## src/rtl/irq_pkg.sv

```systemverilog
// irq_pkg: shared constants, FSM state type and priority helper for the
// interrupt pending-latch front end.
//   IRQ_LINES   number of request lines
//   IRQ_ID_W    width of an offered index
//   irq_state_e offer FSM state
//   highest_idx highest set bit index of a line vector (0 for an empty vector)
package irq_pkg;

  localparam int IRQ_LINES = 8;
  localparam int IRQ_ID_W  = 3;

  typedef enum logic [0:0] {
    ST_IDLE  = 1'b0,
    ST_OFFER = 1'b1
  } irq_state_e;

  // Ascending scan; the last hit wins, so the highest index is returned.
  function automatic logic [IRQ_ID_W-1:0] highest_idx(input logic [IRQ_LINES-1:0] v);
    logic [IRQ_ID_W-1:0] idx;
    idx = '0;
    for (int i = 0; i < IRQ_LINES; i++)
      if (v[i]) idx = IRQ_ID_W'(i);
    return idx;
  endfunction

endpackage

```

## src/rtl/irq_pending_latch_if.sv

```systemverilog
// irq_pending_latch_if: valid/ready offer channel carrying an interrupt index.
//   irq_valid  producer -> consumer, an index is offered
//   irq_id     producer -> consumer, offered index, stable while irq_valid=1
//   irq_ready  consumer -> producer, accepts the offer when irq_valid=1
interface irq_pending_latch_if;

  logic                         irq_valid;
  logic [irq_pkg::IRQ_ID_W-1:0] irq_id;
  logic                         irq_ready;

  modport master (output irq_valid, output irq_id, input  irq_ready);
  modport slave  (input  irq_valid, input  irq_id, output irq_ready);

endinterface

```

## src/rtl/irq_sync_edge.sv

```systemverilog
// irq_sync_edge: per-bit multi-flop synchronizer followed by a "previous"
// flop used for rising-edge detection.
//   clk, rst_n  clock, synchronous active-low reset
//   d           raw asynchronous inputs
//   level       synchronized level (last synchronizer stage)
//   rise        one-cycle pulse: level & ~previous
module irq_sync_edge #(
  parameter int W      = 8,
  parameter int STAGES = 2
) (
  input  logic         clk,
  input  logic         rst_n,
  input  logic [W-1:0] d,
  output logic [W-1:0] level,
  output logic [W-1:0] rise
);

  logic [STAGES-1:0][W-1:0] sync_q;
  logic [W-1:0]             prev_q;

  // Clearing prev_q in reset means a line held high through release is seen
  // as exactly one rising edge.
  always_ff @(posedge clk) begin
    if (!rst_n) begin
      sync_q <= '0;
      prev_q <= '0;
    end else begin
      sync_q[0] <= d;
      for (int s = 1; s < STAGES; s++)
        sync_q[s] <= sync_q[s-1];
      prev_q <= sync_q[STAGES-1];
    end
  end

  assign level = sync_q[STAGES-1];
  assign rise  = sync_q[STAGES-1] & ~prev_q;

endmodule

```

## src/rtl/irq_pending_latch.sv

```systemverilog
// irq_pending_latch: latches 8 request lines into a pending register, masks
// them, and offers the highest-index eligible request one at a time over a
// valid/ready channel.
//   clk, rst_n  clock, synchronous active-low reset
//   irq_in      raw request lines (higher index = higher priority)
//   mask_in     per-line enable for offering
//   ovf_clr     clears the sticky overflow flag
//   pending     raw pending register (unmasked)
//   ovf         sticky: an edge hit a line already pending
//   irq         offer channel (irq_valid / irq_id / irq_ready)
module irq_pending_latch
  import irq_pkg::*;
#(
  parameter int SYNC_STAGES = 2,
  parameter bit LEVEL_MODE  = 1'b0
) (
  input  logic                 clk,
  input  logic                 rst_n,
  input  logic [IRQ_LINES-1:0] irq_in,
  input  logic [IRQ_LINES-1:0] mask_in,
  input  logic                 ovf_clr,
  output logic [IRQ_LINES-1:0] pending,
  output logic                 ovf,
  irq_pending_latch_if.master  irq
);

  logic [IRQ_LINES-1:0] lvl, rise, eligible, clr_vec, pend_q;
  logic [IRQ_ID_W-1:0]  id_q;
  logic                 valid_q, ovf_q, accept;
  irq_state_e           state_q;

  irq_sync_edge #(
    .W      (IRQ_LINES),
    .STAGES (SYNC_STAGES)
  ) u_sync (
    .clk   (clk),
    .rst_n (rst_n),
    .d     (irq_in),
    .level (lvl),
    .rise  (rise)
  );

  assign accept   = valid_q & irq.irq_ready;
  assign eligible = pend_q & mask_in;
  assign clr_vec  = accept ? (IRQ_LINES'(1) << id_q) : '0;

  // Set is OR'd in after the clear so a same-cycle edge on the accepted
  // line keeps it pending; overflow looks at the pre-clear pending value.
  always_ff @(posedge clk) begin
    if (!rst_n) begin
      pend_q <= '0;
      ovf_q  <= 1'b0;
    end else if (LEVEL_MODE) begin
      pend_q <= lvl;
      ovf_q  <= 1'b0;
    end else begin
      pend_q <= (pend_q & ~clr_vec) | rise;
      ovf_q  <= (|(rise & pend_q)) | (ovf_q & ~ovf_clr);
    end
  end

  // Offer FSM: an offer is never withdrawn or re-targeted until accepted,
  // and acceptance always returns through IDLE for one cycle.
  always_ff @(posedge clk) begin
    if (!rst_n) begin
      state_q <= ST_IDLE;
      valid_q <= 1'b0;
      id_q    <= '0;
    end else begin
      case (state_q)
        ST_IDLE: begin
          if (|eligible) begin
            id_q    <= highest_idx(eligible);
            valid_q <= 1'b1;
            state_q <= ST_OFFER;
          end
        end
        ST_OFFER: begin
          if (accept) begin
            valid_q <= 1'b0;
            state_q <= ST_IDLE;
          end
        end
        default: begin
          valid_q <= 1'b0;
          state_q <= ST_IDLE;
        end
      endcase
    end
  end

  assign pending       = pend_q;
  assign ovf           = ovf_q;
  assign irq.irq_valid = valid_q;
  assign irq.irq_id    = id_q;

endmodule
```

## src/flat_wrapper.sv

```systemverilog
// flat-port wrapper written by rule: the top's interface ports become plain ports
module irq_pending_latch_flat import irq_pkg::*;
#(
  parameter int SYNC_STAGES = 2,
  parameter bit LEVEL_MODE  = 1'b0
)
  (clk, rst_n, irq_in, mask_in, ovf_clr, pending, ovf, irq_irq_valid, irq_irq_id, irq_irq_ready);
  irq_pending_latch_if irq_i ();
  input  logic clk;
  input  logic rst_n;
  input  logic [IRQ_LINES-1:0] irq_in;
  input  logic [IRQ_LINES-1:0] mask_in;
  input  logic ovf_clr;
  output logic [IRQ_LINES-1:0] pending;
  output logic ovf;
  output wire logic [$bits(irq_i.irq_valid)-1:0] irq_irq_valid;
  output wire logic [$bits(irq_i.irq_id)-1:0] irq_irq_id;
  input wire logic [$bits(irq_i.irq_ready)-1:0] irq_irq_ready;
  assign irq_irq_valid = irq_i.irq_valid;
  assign irq_irq_id = irq_i.irq_id;
  assign irq_i.irq_ready = irq_irq_ready;
  irq_pending_latch #(.SYNC_STAGES(SYNC_STAGES), .LEVEL_MODE(LEVEL_MODE)) u_core (.clk(clk), .rst_n(rst_n), .irq_in(irq_in), .mask_in(mask_in), .ovf_clr(ovf_clr), .pending(pending), .ovf(ovf), .irq(irq_i));
endmodule
```

## config.mk

```make
export PLATFORM = ihp-sg13g2
export DESIGN_NAME = irq_pending_latch_flat
export DESIGN_NICKNAME = d
export VERILOG_FILES = /design/src/rtl/irq_pkg.sv /design/src/rtl/irq_pending_latch_if.sv /design/src/rtl/irq_sync_edge.sv /design/src/rtl/irq_pending_latch.sv /design/src/flat_wrapper.sv
export SDC_FILE = /design/constraint.sdc
export NUM_CORES = 1
export LEC_CHECK = 0
export BUFFER_PORTS_ARGS = -buffer_cell sg13g2_buf_4
export CORE_AREA = 24 24 117 120
export CTS_CLUSTER_SIZE = 7
export DETAILED_ROUTE_END_ITERATION = 7
export DIE_AREA = 0 0 141 144
export PLACE_DENSITY = 0.63
export SYNTH_ARGS = -nofsm -noshare
export SYNTH_HDL_FRONTEND = slang
export SYNTH_HIERARCHICAL = 1
export SYNTH_SLANG_ARGS = --single-unit
```

## constraint.sdc

```tcl
create_clock -name clk -period 0.98 [get_ports clk]
set_input_delay 0.049 -clock clk [delete_from_list [all_inputs] [get_ports clk]]
set_output_delay 0.049 -clock clk [all_outputs]
set_load 0.02 [all_outputs]
```

==> results of run 1 <==
[power by group]
part	internal, µW	switching, µW	total [µW]
sequential	2190	36.9	2230
clock	342	327	669
combinational	153	130	283
[per-layer routing]
metal   global-route usage, %  share of wire [%]  routed length (µm)  vias up
Metal1                      -                  -                   -      680
Metal2                  8.492                 50                2500      453
Metal3                  6.184                 48                2411       19
Metal4                      0                2.6                 133        0
Metal5                      0                  0                   0        -
[final cells by class]
type                    count  area [µm²]  share of cell area (%)
flip-flops and latches     38        1865                   47.44
multi-input cells          97       914.5                   23.26
repair buffers             54       696.7                   17.72
tie cells                  38       275.8                   7.014
clock buffers               9       130.6                   3.323
inverters                   7       38.10                  0.9691
clock inverters             2       10.89                  0.2769
[state kept, by name (all words and copies together), names as in the netlist]
name / flops
u_core/irq.irq_valid: 1
u_core/u_sync/prev_q: 8
u_core/state_q: 1
u_core/irq.irq_id: 3
u_core/ovf: 1
u_core/u_sync/sync_q: 8
u_core/pending: 8
u_core/u_sync/level: 8
[stage by stage]
stage,cells,hold WS [ns],area (µm²),total power (µW)
3_3_place_gp,222,0.1985,3627,2501
6_report,245,0.09293,3932,3178
4_1_cts,241,0.07420,3899,3210
5_1_grt,245,0.09284,3932,3317
2_1_floorplan,183,0.1355,3144,2379
3_5_place_dp,222,0.2022,3627,2506
[worst paths after layout]
| path | to | slack [ns] | depth (start not counted) |
|---|---|---|---|
| worst min register to register | u_core/u_sync/level[2] | 0.26 | 1 |
| worst min-delay path | u_core/irq.irq_valid | 0.09 | 4 |
| worst max register to register | u_core/irq.irq_id[1] | 0.07 | 4 |
| worst max-delay path | u_core/irq.irq_id[1] | 0.07 | 4 |
[critical path, stage by stage (launching register included)]
cell and delay (ns):
dfrbpq_2 0.21, a22oi_1 0.13, nand4_1 0.21, nand2b_2 0.08
mux2_1 0.16
[repair_timing]
action	CTS	global route
endpoints found under the hold margin	8	0
hold buffers	8	0
setup buffers	0	4
endpoints found under the setup margin	0	2
gates resized for setup	0	2
==> summary by stage, run 1 <==
Timing
For this run, the top clock speed supported by timing is between 1 and 1.5 GHz. Counting I/O delays and the setup requirement, the final critical path takes roughly 0.9 ns. The max-fanout violation count was 0. Setup repair after global routing left no endpoint under its margin. The worst path uses 92.67% of the clock period. Setup slack closes at 0.07188 ns.

The headroom to the max-slew limit is 92.46%. Setup violations remaining at the end of the flow were counted as 0. The measured slew at the worst slew-check pin is around 0.19 ns. The final hold violation count is 0. Summed over all failing endpoints, the final setup total negative slack is 0 ns. The setup skew after layout is around 0.0025 ns.

The count of pins over their slew limit came to 0.

Worst setup path
The start point of the critical path is u_core/pending[1]. The worst register-to-register path begins at u_core/pending[1]. Data on the critical path arrives at its endpoint at around 1.0 ns. Of all nets on the critical path, the largest fanout is 5. STA classifies the critical path startpoint as a flop. The kind of end point of the critical path is a flop. The path type of the worst setup path is flop to flop. Data on the critical path is required at its endpoint by 1.09 ns.

Yosys
The average size of a mapped cell is between 15 and 20 µm². Yosys printed 5 warnings. Counting every instance in the synthesized netlist gives between 100 and 150. The combined area of all synthesized cells is around 2900 µm².

Detailed routing
For this run, design rule violations remaining after detail routing come to 0. The routed wire length is 5.045 mm. The length of the first detailed-routing pass in iterations is 4. The DRC violation total after the first TritonRoute iteration is 70.

In this run the remaining antenna-violating nets after routing total 0. The average vias per placed instance is approximately 4.7. The final route contains 1152 vias. The wire length per cell after detailed routing is approximately 21 µm.

Global route
The wire length of the first global-routing pass is roughly 8 mm. The number of global-route vias before repair came to around 1200. The initial antenna violation count is 0. For this run the aggregate overflow at the end of global routing stands at 0. Across every metal layer, demand over resource in global routing totals approximately 3.6%. Entering global routing, the biggest net connects 9 pins.

Floorplan
The die is around 140 µm wide. The height of the die is 144 µm. 33 I/O pins were placed. The die area is approximately 20000 µm². The tap cell count is 0. The floorplan has 24 rows. The region available for standard cell placement spans around 8400 µm². The starting density of the core is 34.30%.

Clock tree
The cell sitting at the root of the clock tree is a buf_4. The clock insertion delay at the later pin of the skew report is around 0.22 ns. The clock buffer count from CTS is 9. TritonCTS built the clock tree.

Clock-pin slew was measured on the worst setup and hold paths at 0.04 ns. In this run the deepest clock path goes through 2 buffers. The H-tree was split into 3 levels. Clock tree synthesis found a total of 38 sinks.

Run status
The run finished with clean final reports.

Pwr
In this run the static leakage power is ~0.30 µW. Across the VDD grid, the largest voltage drop is roughly 3.4 mV. For this design the ratio of total power to cell area is between 800 and 900 nW/µm².

Final layout
The final cell utilization of the core is between 40% and 50%. The net count of the finished layout is between 200 and 300. The number of diodes is 0. The share of post-route cells with drive strength above 1 is between 15 and 20%.

The library cell used most frequently in the layout, excluding fill and tap cells, is buf_4. In the layout the commonest cells are buf_4 (41), tiehi (38), dfrbpq_1 (36), and2_1 (28). Compared with the post-synthesis result, the final layout area differs by 36.37%.

The number of filler instances in the final layout is between 500 and 600.

Place
OpenSTA, run right after detailed placement, puts the worst setup slack at a little under 0.05 ns. Buffers placed on the I/O ports in this run total 32. The routability-driven placement congestion ratio is ~0.53. The detailed placement HPWL is 3.971 mm.

Hold path
The worst hold path class is primary input to flop. The start point of the worst hold path is irq_irq_ready.

Run
The max-capacitance violation count is 0.
Power figures use the tool's default switching activity.
==> inputs of run 2 (changes only) <==
--- a/config.mk
+++ b/config.mk
@@ -5,12 +5,13 @@
 export SDC_FILE = /design/constraint.sdc
 export NUM_CORES = 1
 export LEC_CHECK = 0
-export BUFFER_PORTS_ARGS = -buffer_cell sg13g2_buf_4
-export CORE_AREA = 24 24 117 120
+export ABC_AREA = 1
+export BUFFER_PORTS_ARGS = -buffer_cell sg13g2_buf_2
+export CORE_AREA = 24 24 123 126
 export CTS_CLUSTER_SIZE = 7
 export DETAILED_ROUTE_END_ITERATION = 7
-export DIE_AREA = 0 0 141 144
-export PLACE_DENSITY = 0.63
+export DIE_AREA = 0 0 147 150
+export PLACE_DENSITY = 0.62
 export SYNTH_ARGS = -nofsm -noshare
 export SYNTH_HDL_FRONTEND = slang
 export SYNTH_HIERARCHICAL = 1
==> summary by stage, run 2 <==
Worst setup path
The path type of the worst setup path is flop to flop. Along the worst path, the maximum fanout reaches 6. For the worst setup path, the data arrival time is roughly 0.93 ns.

The required time at the worst-slack endpoint is between 1 and 1.5 ns. The kind of end point of the critical path is a flop. The worst setup path is launched from a flop.

Global route
The initial antenna violation count was 0. The first global-routing pass estimated 7.941 mm of wire. The number of global-route vias before repair is 1299. Global routing consumed, over all layers together, 3.371% of the routing resources. Entering global routing, the biggest net connects 9 pins.

The overflow left after global routing is 0.

Run status
The run finished with clean final reports.

Detailed routing
The average vias per placed instance is between 4 and 5. After detailed routing, the Metal3 layer carries ~2.2 mm of wire. The routed wire length is slightly below 5 mm. Detailed routing placed a total of 82 µm of wire on Metal4. The detailed router put a total of between 2 and 3 mm of wire on Metal2.

After the first detailed-routing iteration, the DRC count stood at 49. The length of the first detailed-routing pass in iterations is 4. The count of nets left with antenna violations after detail routing is 0. The wire length per cell after detailed routing is between 15 and 20 µm.

The count of vias placed by the detailed router is between 1000 and 1500. The count of unresolved DRC violations after routing is 0.

Clock tree
TritonCTS built the clock tree. The post-cts hold buffer count is 8. The clock insertion delay at the later pin of the skew report is about 0.22 ns. The largest buffer count on any clock path is 2. Clock-pin slew was measured on the worst setup and hold paths at about 0.040 ns.

The number of gates given a new drive strength after cts is 0. The tree built by TritonCTS fans out to 38 sinks. Clock tree synthesis selected as its root buffer the cell buf_4. The H-tree depth is 3. The buffer count from post-CTS setup fixing is 0.

TritonCTS created 9 clock buffers.

Timing
The final setup violation count is 0. The max-fanout violation count is 0. The count of pins over their slew limit was 0. At the pin with the least slew margin, the transition time is 0.2096 ns. For the final database, setup skew stands at 0.004319 ns.

After layout, the worst path uses 84.10% of the clock period. The final hold violation count was 0. For this run, the top clock speed supported by timing is 1.213 GHz.

Setup repair after global routing left no endpoint under its margin. The final critical delay including setup and external delays is between 0.8 and 0.9 ns. The total negative slack for setup checks is 0 ns.

The headroom to the max-slew limit is a little over 90%.

Floorplan
The region available for standard cell placement spans between 9000 and 10000 µm². The starting density of the core is ~33%. The number of placed I/O pins is 33. Measured along the x axis, the die boundary spans roughly 150 µm. Row generation in the floorplan step produced 26 rows. The height of the die is ~150 µm. Across the placement rows, the number of tap cells is 0. The floorplan step defined a die boundary enclosing about 22000 µm².

Final layout
The number of diodes is 0. The number of nets in the finished design is 308. The non-filler instance count after layout is between 200 and 300. The sequential cell area is around 1900 µm². After filler insertion, the fill cell instance count of the layout stands at around 640. The final cell utilization of the core is 41.04%. Of the cells placed in the final design, the portion with a size suffix greater than 1 is roughly 29%. Summing all non-filler instances in the final layout gives an area of ~4000 µm². The most common cell after layout, fill and taps aside is inv_1.

The library cells used most frequently in the layout, excluding fill and tap cells, are inv_1 (49), dfrbpq_1 (38), tiehi (38), buf_2 (34), nand2_2 (33). The total area of multi-input combinational cells is around 940 µm². The area overhead of the layout relative to synthesis is 22.86%.

Place
Once placement completed, the tool counted placed cells totaling roughly 270. Summed over all nets, the half-perimeter wirelength after detailed placement is approximately 4 mm. Buffers placed on the I/O ports in this run total 32. At the end of routability-driven placement, the weighted congestion stood at between 0.5 and 0.6. The placement-stage cell area is 3716 µm².

Yosys
The average size of a mapped cell is approximately 16 µm². The combined area of all synthesized cells is ~3200 µm². After technology mapping, the gate count stands at 197. The synthesis warning total is 5.

Pwr
The leakage power total is approximately 0.37 µW. Power spread over the standard cell area amounts to 802.5 nW/µm². The worst-case IR drop observed on VDD is roughly 6 mV.

Hold path
The tightest min-delay check is of the primary input to flop type.

Run
The max-capacitance violation count is 0.
run 2: cell types whose count changed in the layout (fill, tap and decap cells not counted), sizes merged, moves of 2 or more:
cell | previous run | this run
or3 | 2 | 0
buf | 55 | 49
inv | 9 | 53
and2 | 28 | 0
a21o | 2 | 0
nor2b | 9 | 0
nand2 | 10 | 54
nor3 | 0 | 2
nand2b | 4 | 0
a22oi | 9 | 1
o21ai | 8 | 12
nor2 | 4 | 15
run 2: path summary, 6_finish.rpt:
check	from	to	slack, ns	cells after the start
min reg2reg	u_core/u_sync/sync_q[5]	u_core/u_sync/level[5]	0.25	2
min	rst_n	u_core/pending[0]	0.07	3
max reg2reg	u_core/pending[6]	u_core/irq.irq_id[1]	0.16	8
max	u_core/pending[6]	u_core/irq.irq_id[1]	0.16	8
run 2: routing by layer:
layer | GRT usage [%] | part of all wire (%)
Metal3 | 5.582 | 45
Metal2 | 8.218 | 53
Metal5 | 0 | 0
Metal4 | 0 | 1.7
run 2: metrics by stage:
| step | hold slack (ns) | power (µW) | setup WS, ns |
|---|---|---|---|
| 2_1_floorplan | 0.1240 | 2448 | 0.1946 |
| 3_3_place_gp | 0.1921 | 2530 | 0.1790 |
| 3_5_place_dp | 0.1945 | 2534 | 0.1618 |
| 4_1_cts | 0.06433 | 3233 | 0.1499 |
| 5_1_grt | 0.06124 | 3343 | 0.06041 |
| 6_report | 0.06694 | 3200 | 0.1559 |
run 2: worst max-delay path, cell delays in order (launching register included):
cell,delay [ns]
dfrbpq_1,0.23
nand2_2,0.08
nand2_2,0.05
nor2_2,0.04
nand2_2,0.04
nand2_2,0.10
nand2_1,0.06
nand2_1,0.05
nor2_1,0.05
run 2: cell type report:
| type | instances | share of cell area (%) |
|---|---|---|
| clock inverter | 2 | 0.2730 |
| clock buffer | 9 | 3.276 |
| inverter | 51 | 7.143 |
| multi-input combinational | 102 | 23.61 |
| sequential | 38 | 46.68 |
| timing repair buffer | 48 | 12.10 |
| tie | 38 | 6.915 |
run 2: power breakdown:
group | internal, µW | switching, µW | total (µW)
registers | 2200 | 40.4 | 2240
clock network | 342 | 330 | 672
logic | 119 | 171 | 290
==> inputs of run 3 (changes only) <==
==> constraint.sdc (replaced) <==
create_clock -name clk -period 0.8 [get_ports clk]
set_input_delay 0.04 -clock clk [delete_from_list [all_inputs] [get_ports clk]]
set_output_delay 0.04 -clock clk [all_outputs]
set_load 0.02 [all_outputs]
==> summary by stage, run 3 (synthesized netlist as in run 2, its figures left out) <==
Run status
The run finished with clean final reports.

Detailed routing
The count of nets left with antenna violations after detail routing is 0. Dividing the detail-routed via count by the number of cells gives about 4.3. For this block, the via count after detailed routing is around 1300. The length of the first detailed-routing pass in iterations is 4. The DRC violation total after the first TritonRoute iteration is 70. The wire length per cell after detailed routing is roughly 17 µm.

The routed wire length is 4.967 mm. The count of unresolved DRC violations after routing is 0.

Clock tree
The cell at the root of the clock tree is buf_4. The tree built by TritonCTS fans out to 38 sinks. The clock tree synthesis step divided the H-tree into 3 levels. TritonCTS built the clock tree.

After clock tree synthesis, the clock-pin slew on the worst setup and hold paths is about 0.040 ns. Clock tree synthesis inserted a total of 9 buffers. In this run the deepest clock path goes through 2 buffers. The clock insertion delay at the later pin of the skew report is 0.23 ns.

Floorplan
The core region is approximately 9700 µm². The floorplan step set the die height to ~150 µm. The tap cell count is 0. The die area is around 22000 µm². The width of the die is roughly 150 µm. After floorplanning, the core was divided into 26 placement rows. The number of placed I/O pins is 33. The starting density of the core is between 30% and 40%.

Timing
The measured slew at the worst slew-check pin is approximately 0.22 ns. Setup repair after global routing could not meet its margin everywhere. Measured against its own limit, the worst slew margin works out to between 90% and 100%. The worst hold slack across all endpoints is 0.05618 ns. The max-fanout violation count was 0. The final setup violation count is 0. The final critical delay including setup and external delays is 0.7841 ns. Clock skew on the completed layout was measured at 0.005189 ns.

The count of pins over their slew limit is 0. The maximum achievable frequency is about 1.3 GHz. Summed over all failing endpoints, the final setup total negative slack is 0 ns.

After layout, the worst path uses 98.01% of the clock period. The final hold violation count is 0.

Worst setup path
The startpoint identified for the worst register-to-register timing path is u_core/pending[5]. The worst setup path is of the flop to flop kind. In this run the register-to-register setup slack is approximately 0.016 ns. The most numerous cell on the critical path is nand2_2. The required time at the worst-slack endpoint is 0.91 ns. The cell type of the slowest stage on the worst timing path is dfrbpq_2. The signal on the critical path passes through nand2_2, nand2_2, nor2_2, nand2_2, nand2_2, nand2_1, nand2_1, nor2_1. The cell depth of the worst flop-to-flop path is 8. The arrival time of the worst setup path is ~0.9 ns. The kind of end point of the critical path is a flop. The longest individual stage delay on the worst path is between 0.15 and 0.2 ns.

The critical path launch point type is a flop. The capture point of the worst reg-to-reg path is u_core/irq.irq_id[1]. Along the worst path, the maximum fanout reaches 6.

Place
The total of buffers placed on input and output ports is 32. The detailed placement HPWL is 3.967 mm. The routability-driven placement congestion ratio is ~0.52.

The number of placed instances, taps included, is 274.

Run
The tool flagged a number of max-cap violations equal to 0.

Global route
The largest net degree at the start of global routing is 9. In the global route stage, overall resource usage came out at ~3.2%. Global routing finished with a remaining overflow of 0. The number of global-route vias before repair is between 1000 and 1500.

The first global-routing pass estimated roughly 7.5 mm of wire. The initial antenna violation count was 0.

Final layout
After the flow finishes, the layout carries non-filler instances totaling slightly below 300. Fill cells in the final layout number approximately 620. Measured on the finished design, the core utilization comes to between 40% and 50%. Relative to the synthesized area, the layout overhead comes to 26.61%. The repair_antennas step left the layout with diodes totalling 0. The library cells used most frequently in the layout, excluding fill and tap cells, are inv_1 (49), tiehi (38), buf_2 (34), nand2_2 (34), dfrbpq_1 (33).

The share of post-route cells with drive strength above 1 is between 30% and 40%. The library cell used most frequently in the layout, excluding fill and tap cells, is inv_1. At the end of the flow, the number of nets in the layout was 318.

Pwr
The analysis attributes to net switching a power of roughly 680 µW. Net switching is 17.28% of the power. The largest vdd supply drop is approximately 5 mV. The leakage power total is between 0.3 and 0.4 µW. The power share of the sequential group is between 60 and 70%. The power per cell area is between 900 and 1000 nW/µm². The clock network burns between 20% and 30% of the power. The cell-internal power is around 3300 µW. Combinational logic burns under 10% of the power.

Hold path
The path class of the tightest hold or removal check is primary input to flop. The worst hold path passes through 4 cells. The sink of the worst hold path is u_core/ovf.

The start point of the worst hold path is ovf_clr.
## run 3: routing by layer
layer	track usage [%]	routed length, µm	vias up
Metal1	-	-	772
Metal2	8.154	2744	508
Metal3	5.183	2180	14
Metal4	0	42	0
Metal5	0	0	-
## run 3: layout make-up
cell class              instances  area, µm²  area share, %
clock buffers                   9      130.6          3.179
clock inverters                 2      10.89         0.2649
inverters                      51      284.9          6.932
multi-input cells             102      958.0          23.31
flip-flops and latches         38       1871          45.52
tie cells                      38      275.8          6.711
repair buffers                 58      578.8          14.08
## run 3: what timing repair did
item,CTS,global route
hold buffers,8,1
setup buffers,0,4
endpoints found under the hold margin,8,1
resized for setup,0,8
setup endpoints to repair,0,12
## run 3: critical path: cells and delay by family, from the launching register on
family / cells / cell delay, ns
and+or+nand+nor: 8 / 0.48
DFF: 1 / 0.19
## run 3: through the flow
stage | power [µW] | setup slack, ns | instance area, µm²
global route | 4138 | -0.03367 | 4110
floorplan | 2998 | 0.01459 | 3507
detailed placement | 3113 | 0.02314 | 3752
finish | 3963 | 0.01593 | 4110
CTS | 3987 | 0.009464 | 4024
global placement | 3106 | 0.03563 | 3752
## run 3: power by group through the flow
stage	Sequential [µW]	Clock (µW)	Combinational, µW
3_5_place_dp	2760	0	349
3_3_place_gp	2760	0	345
4_1_cts	2730	879	374
6_report	2740	835	389
2_1_floorplan	2790	0	210
5_1_grt	2740	962	433
## run 3: worst max path at each step
stage | startpoint | end | slack (ns) | cells past startpoint
after floorplan | u_core/pending[2] | u_core/irq.irq_id[1] | 0.01 | 7
after global placement | u_core/irq.irq_id[2] | u_core/pending[2] | 0.04 | 3
after detailed placement | u_core/pending[2] | u_core/irq.irq_id[1] | 0.02 | 7
after CTS | u_core/pending[2] | u_core/irq.irq_id[1] | 0.009 | 7
after global routing | u_core/pending[6] | u_core/irq.irq_id[1] | -0.03 | 8
final | u_core/pending[5] | u_core/irq.irq_id[1] | 0.02 | 8
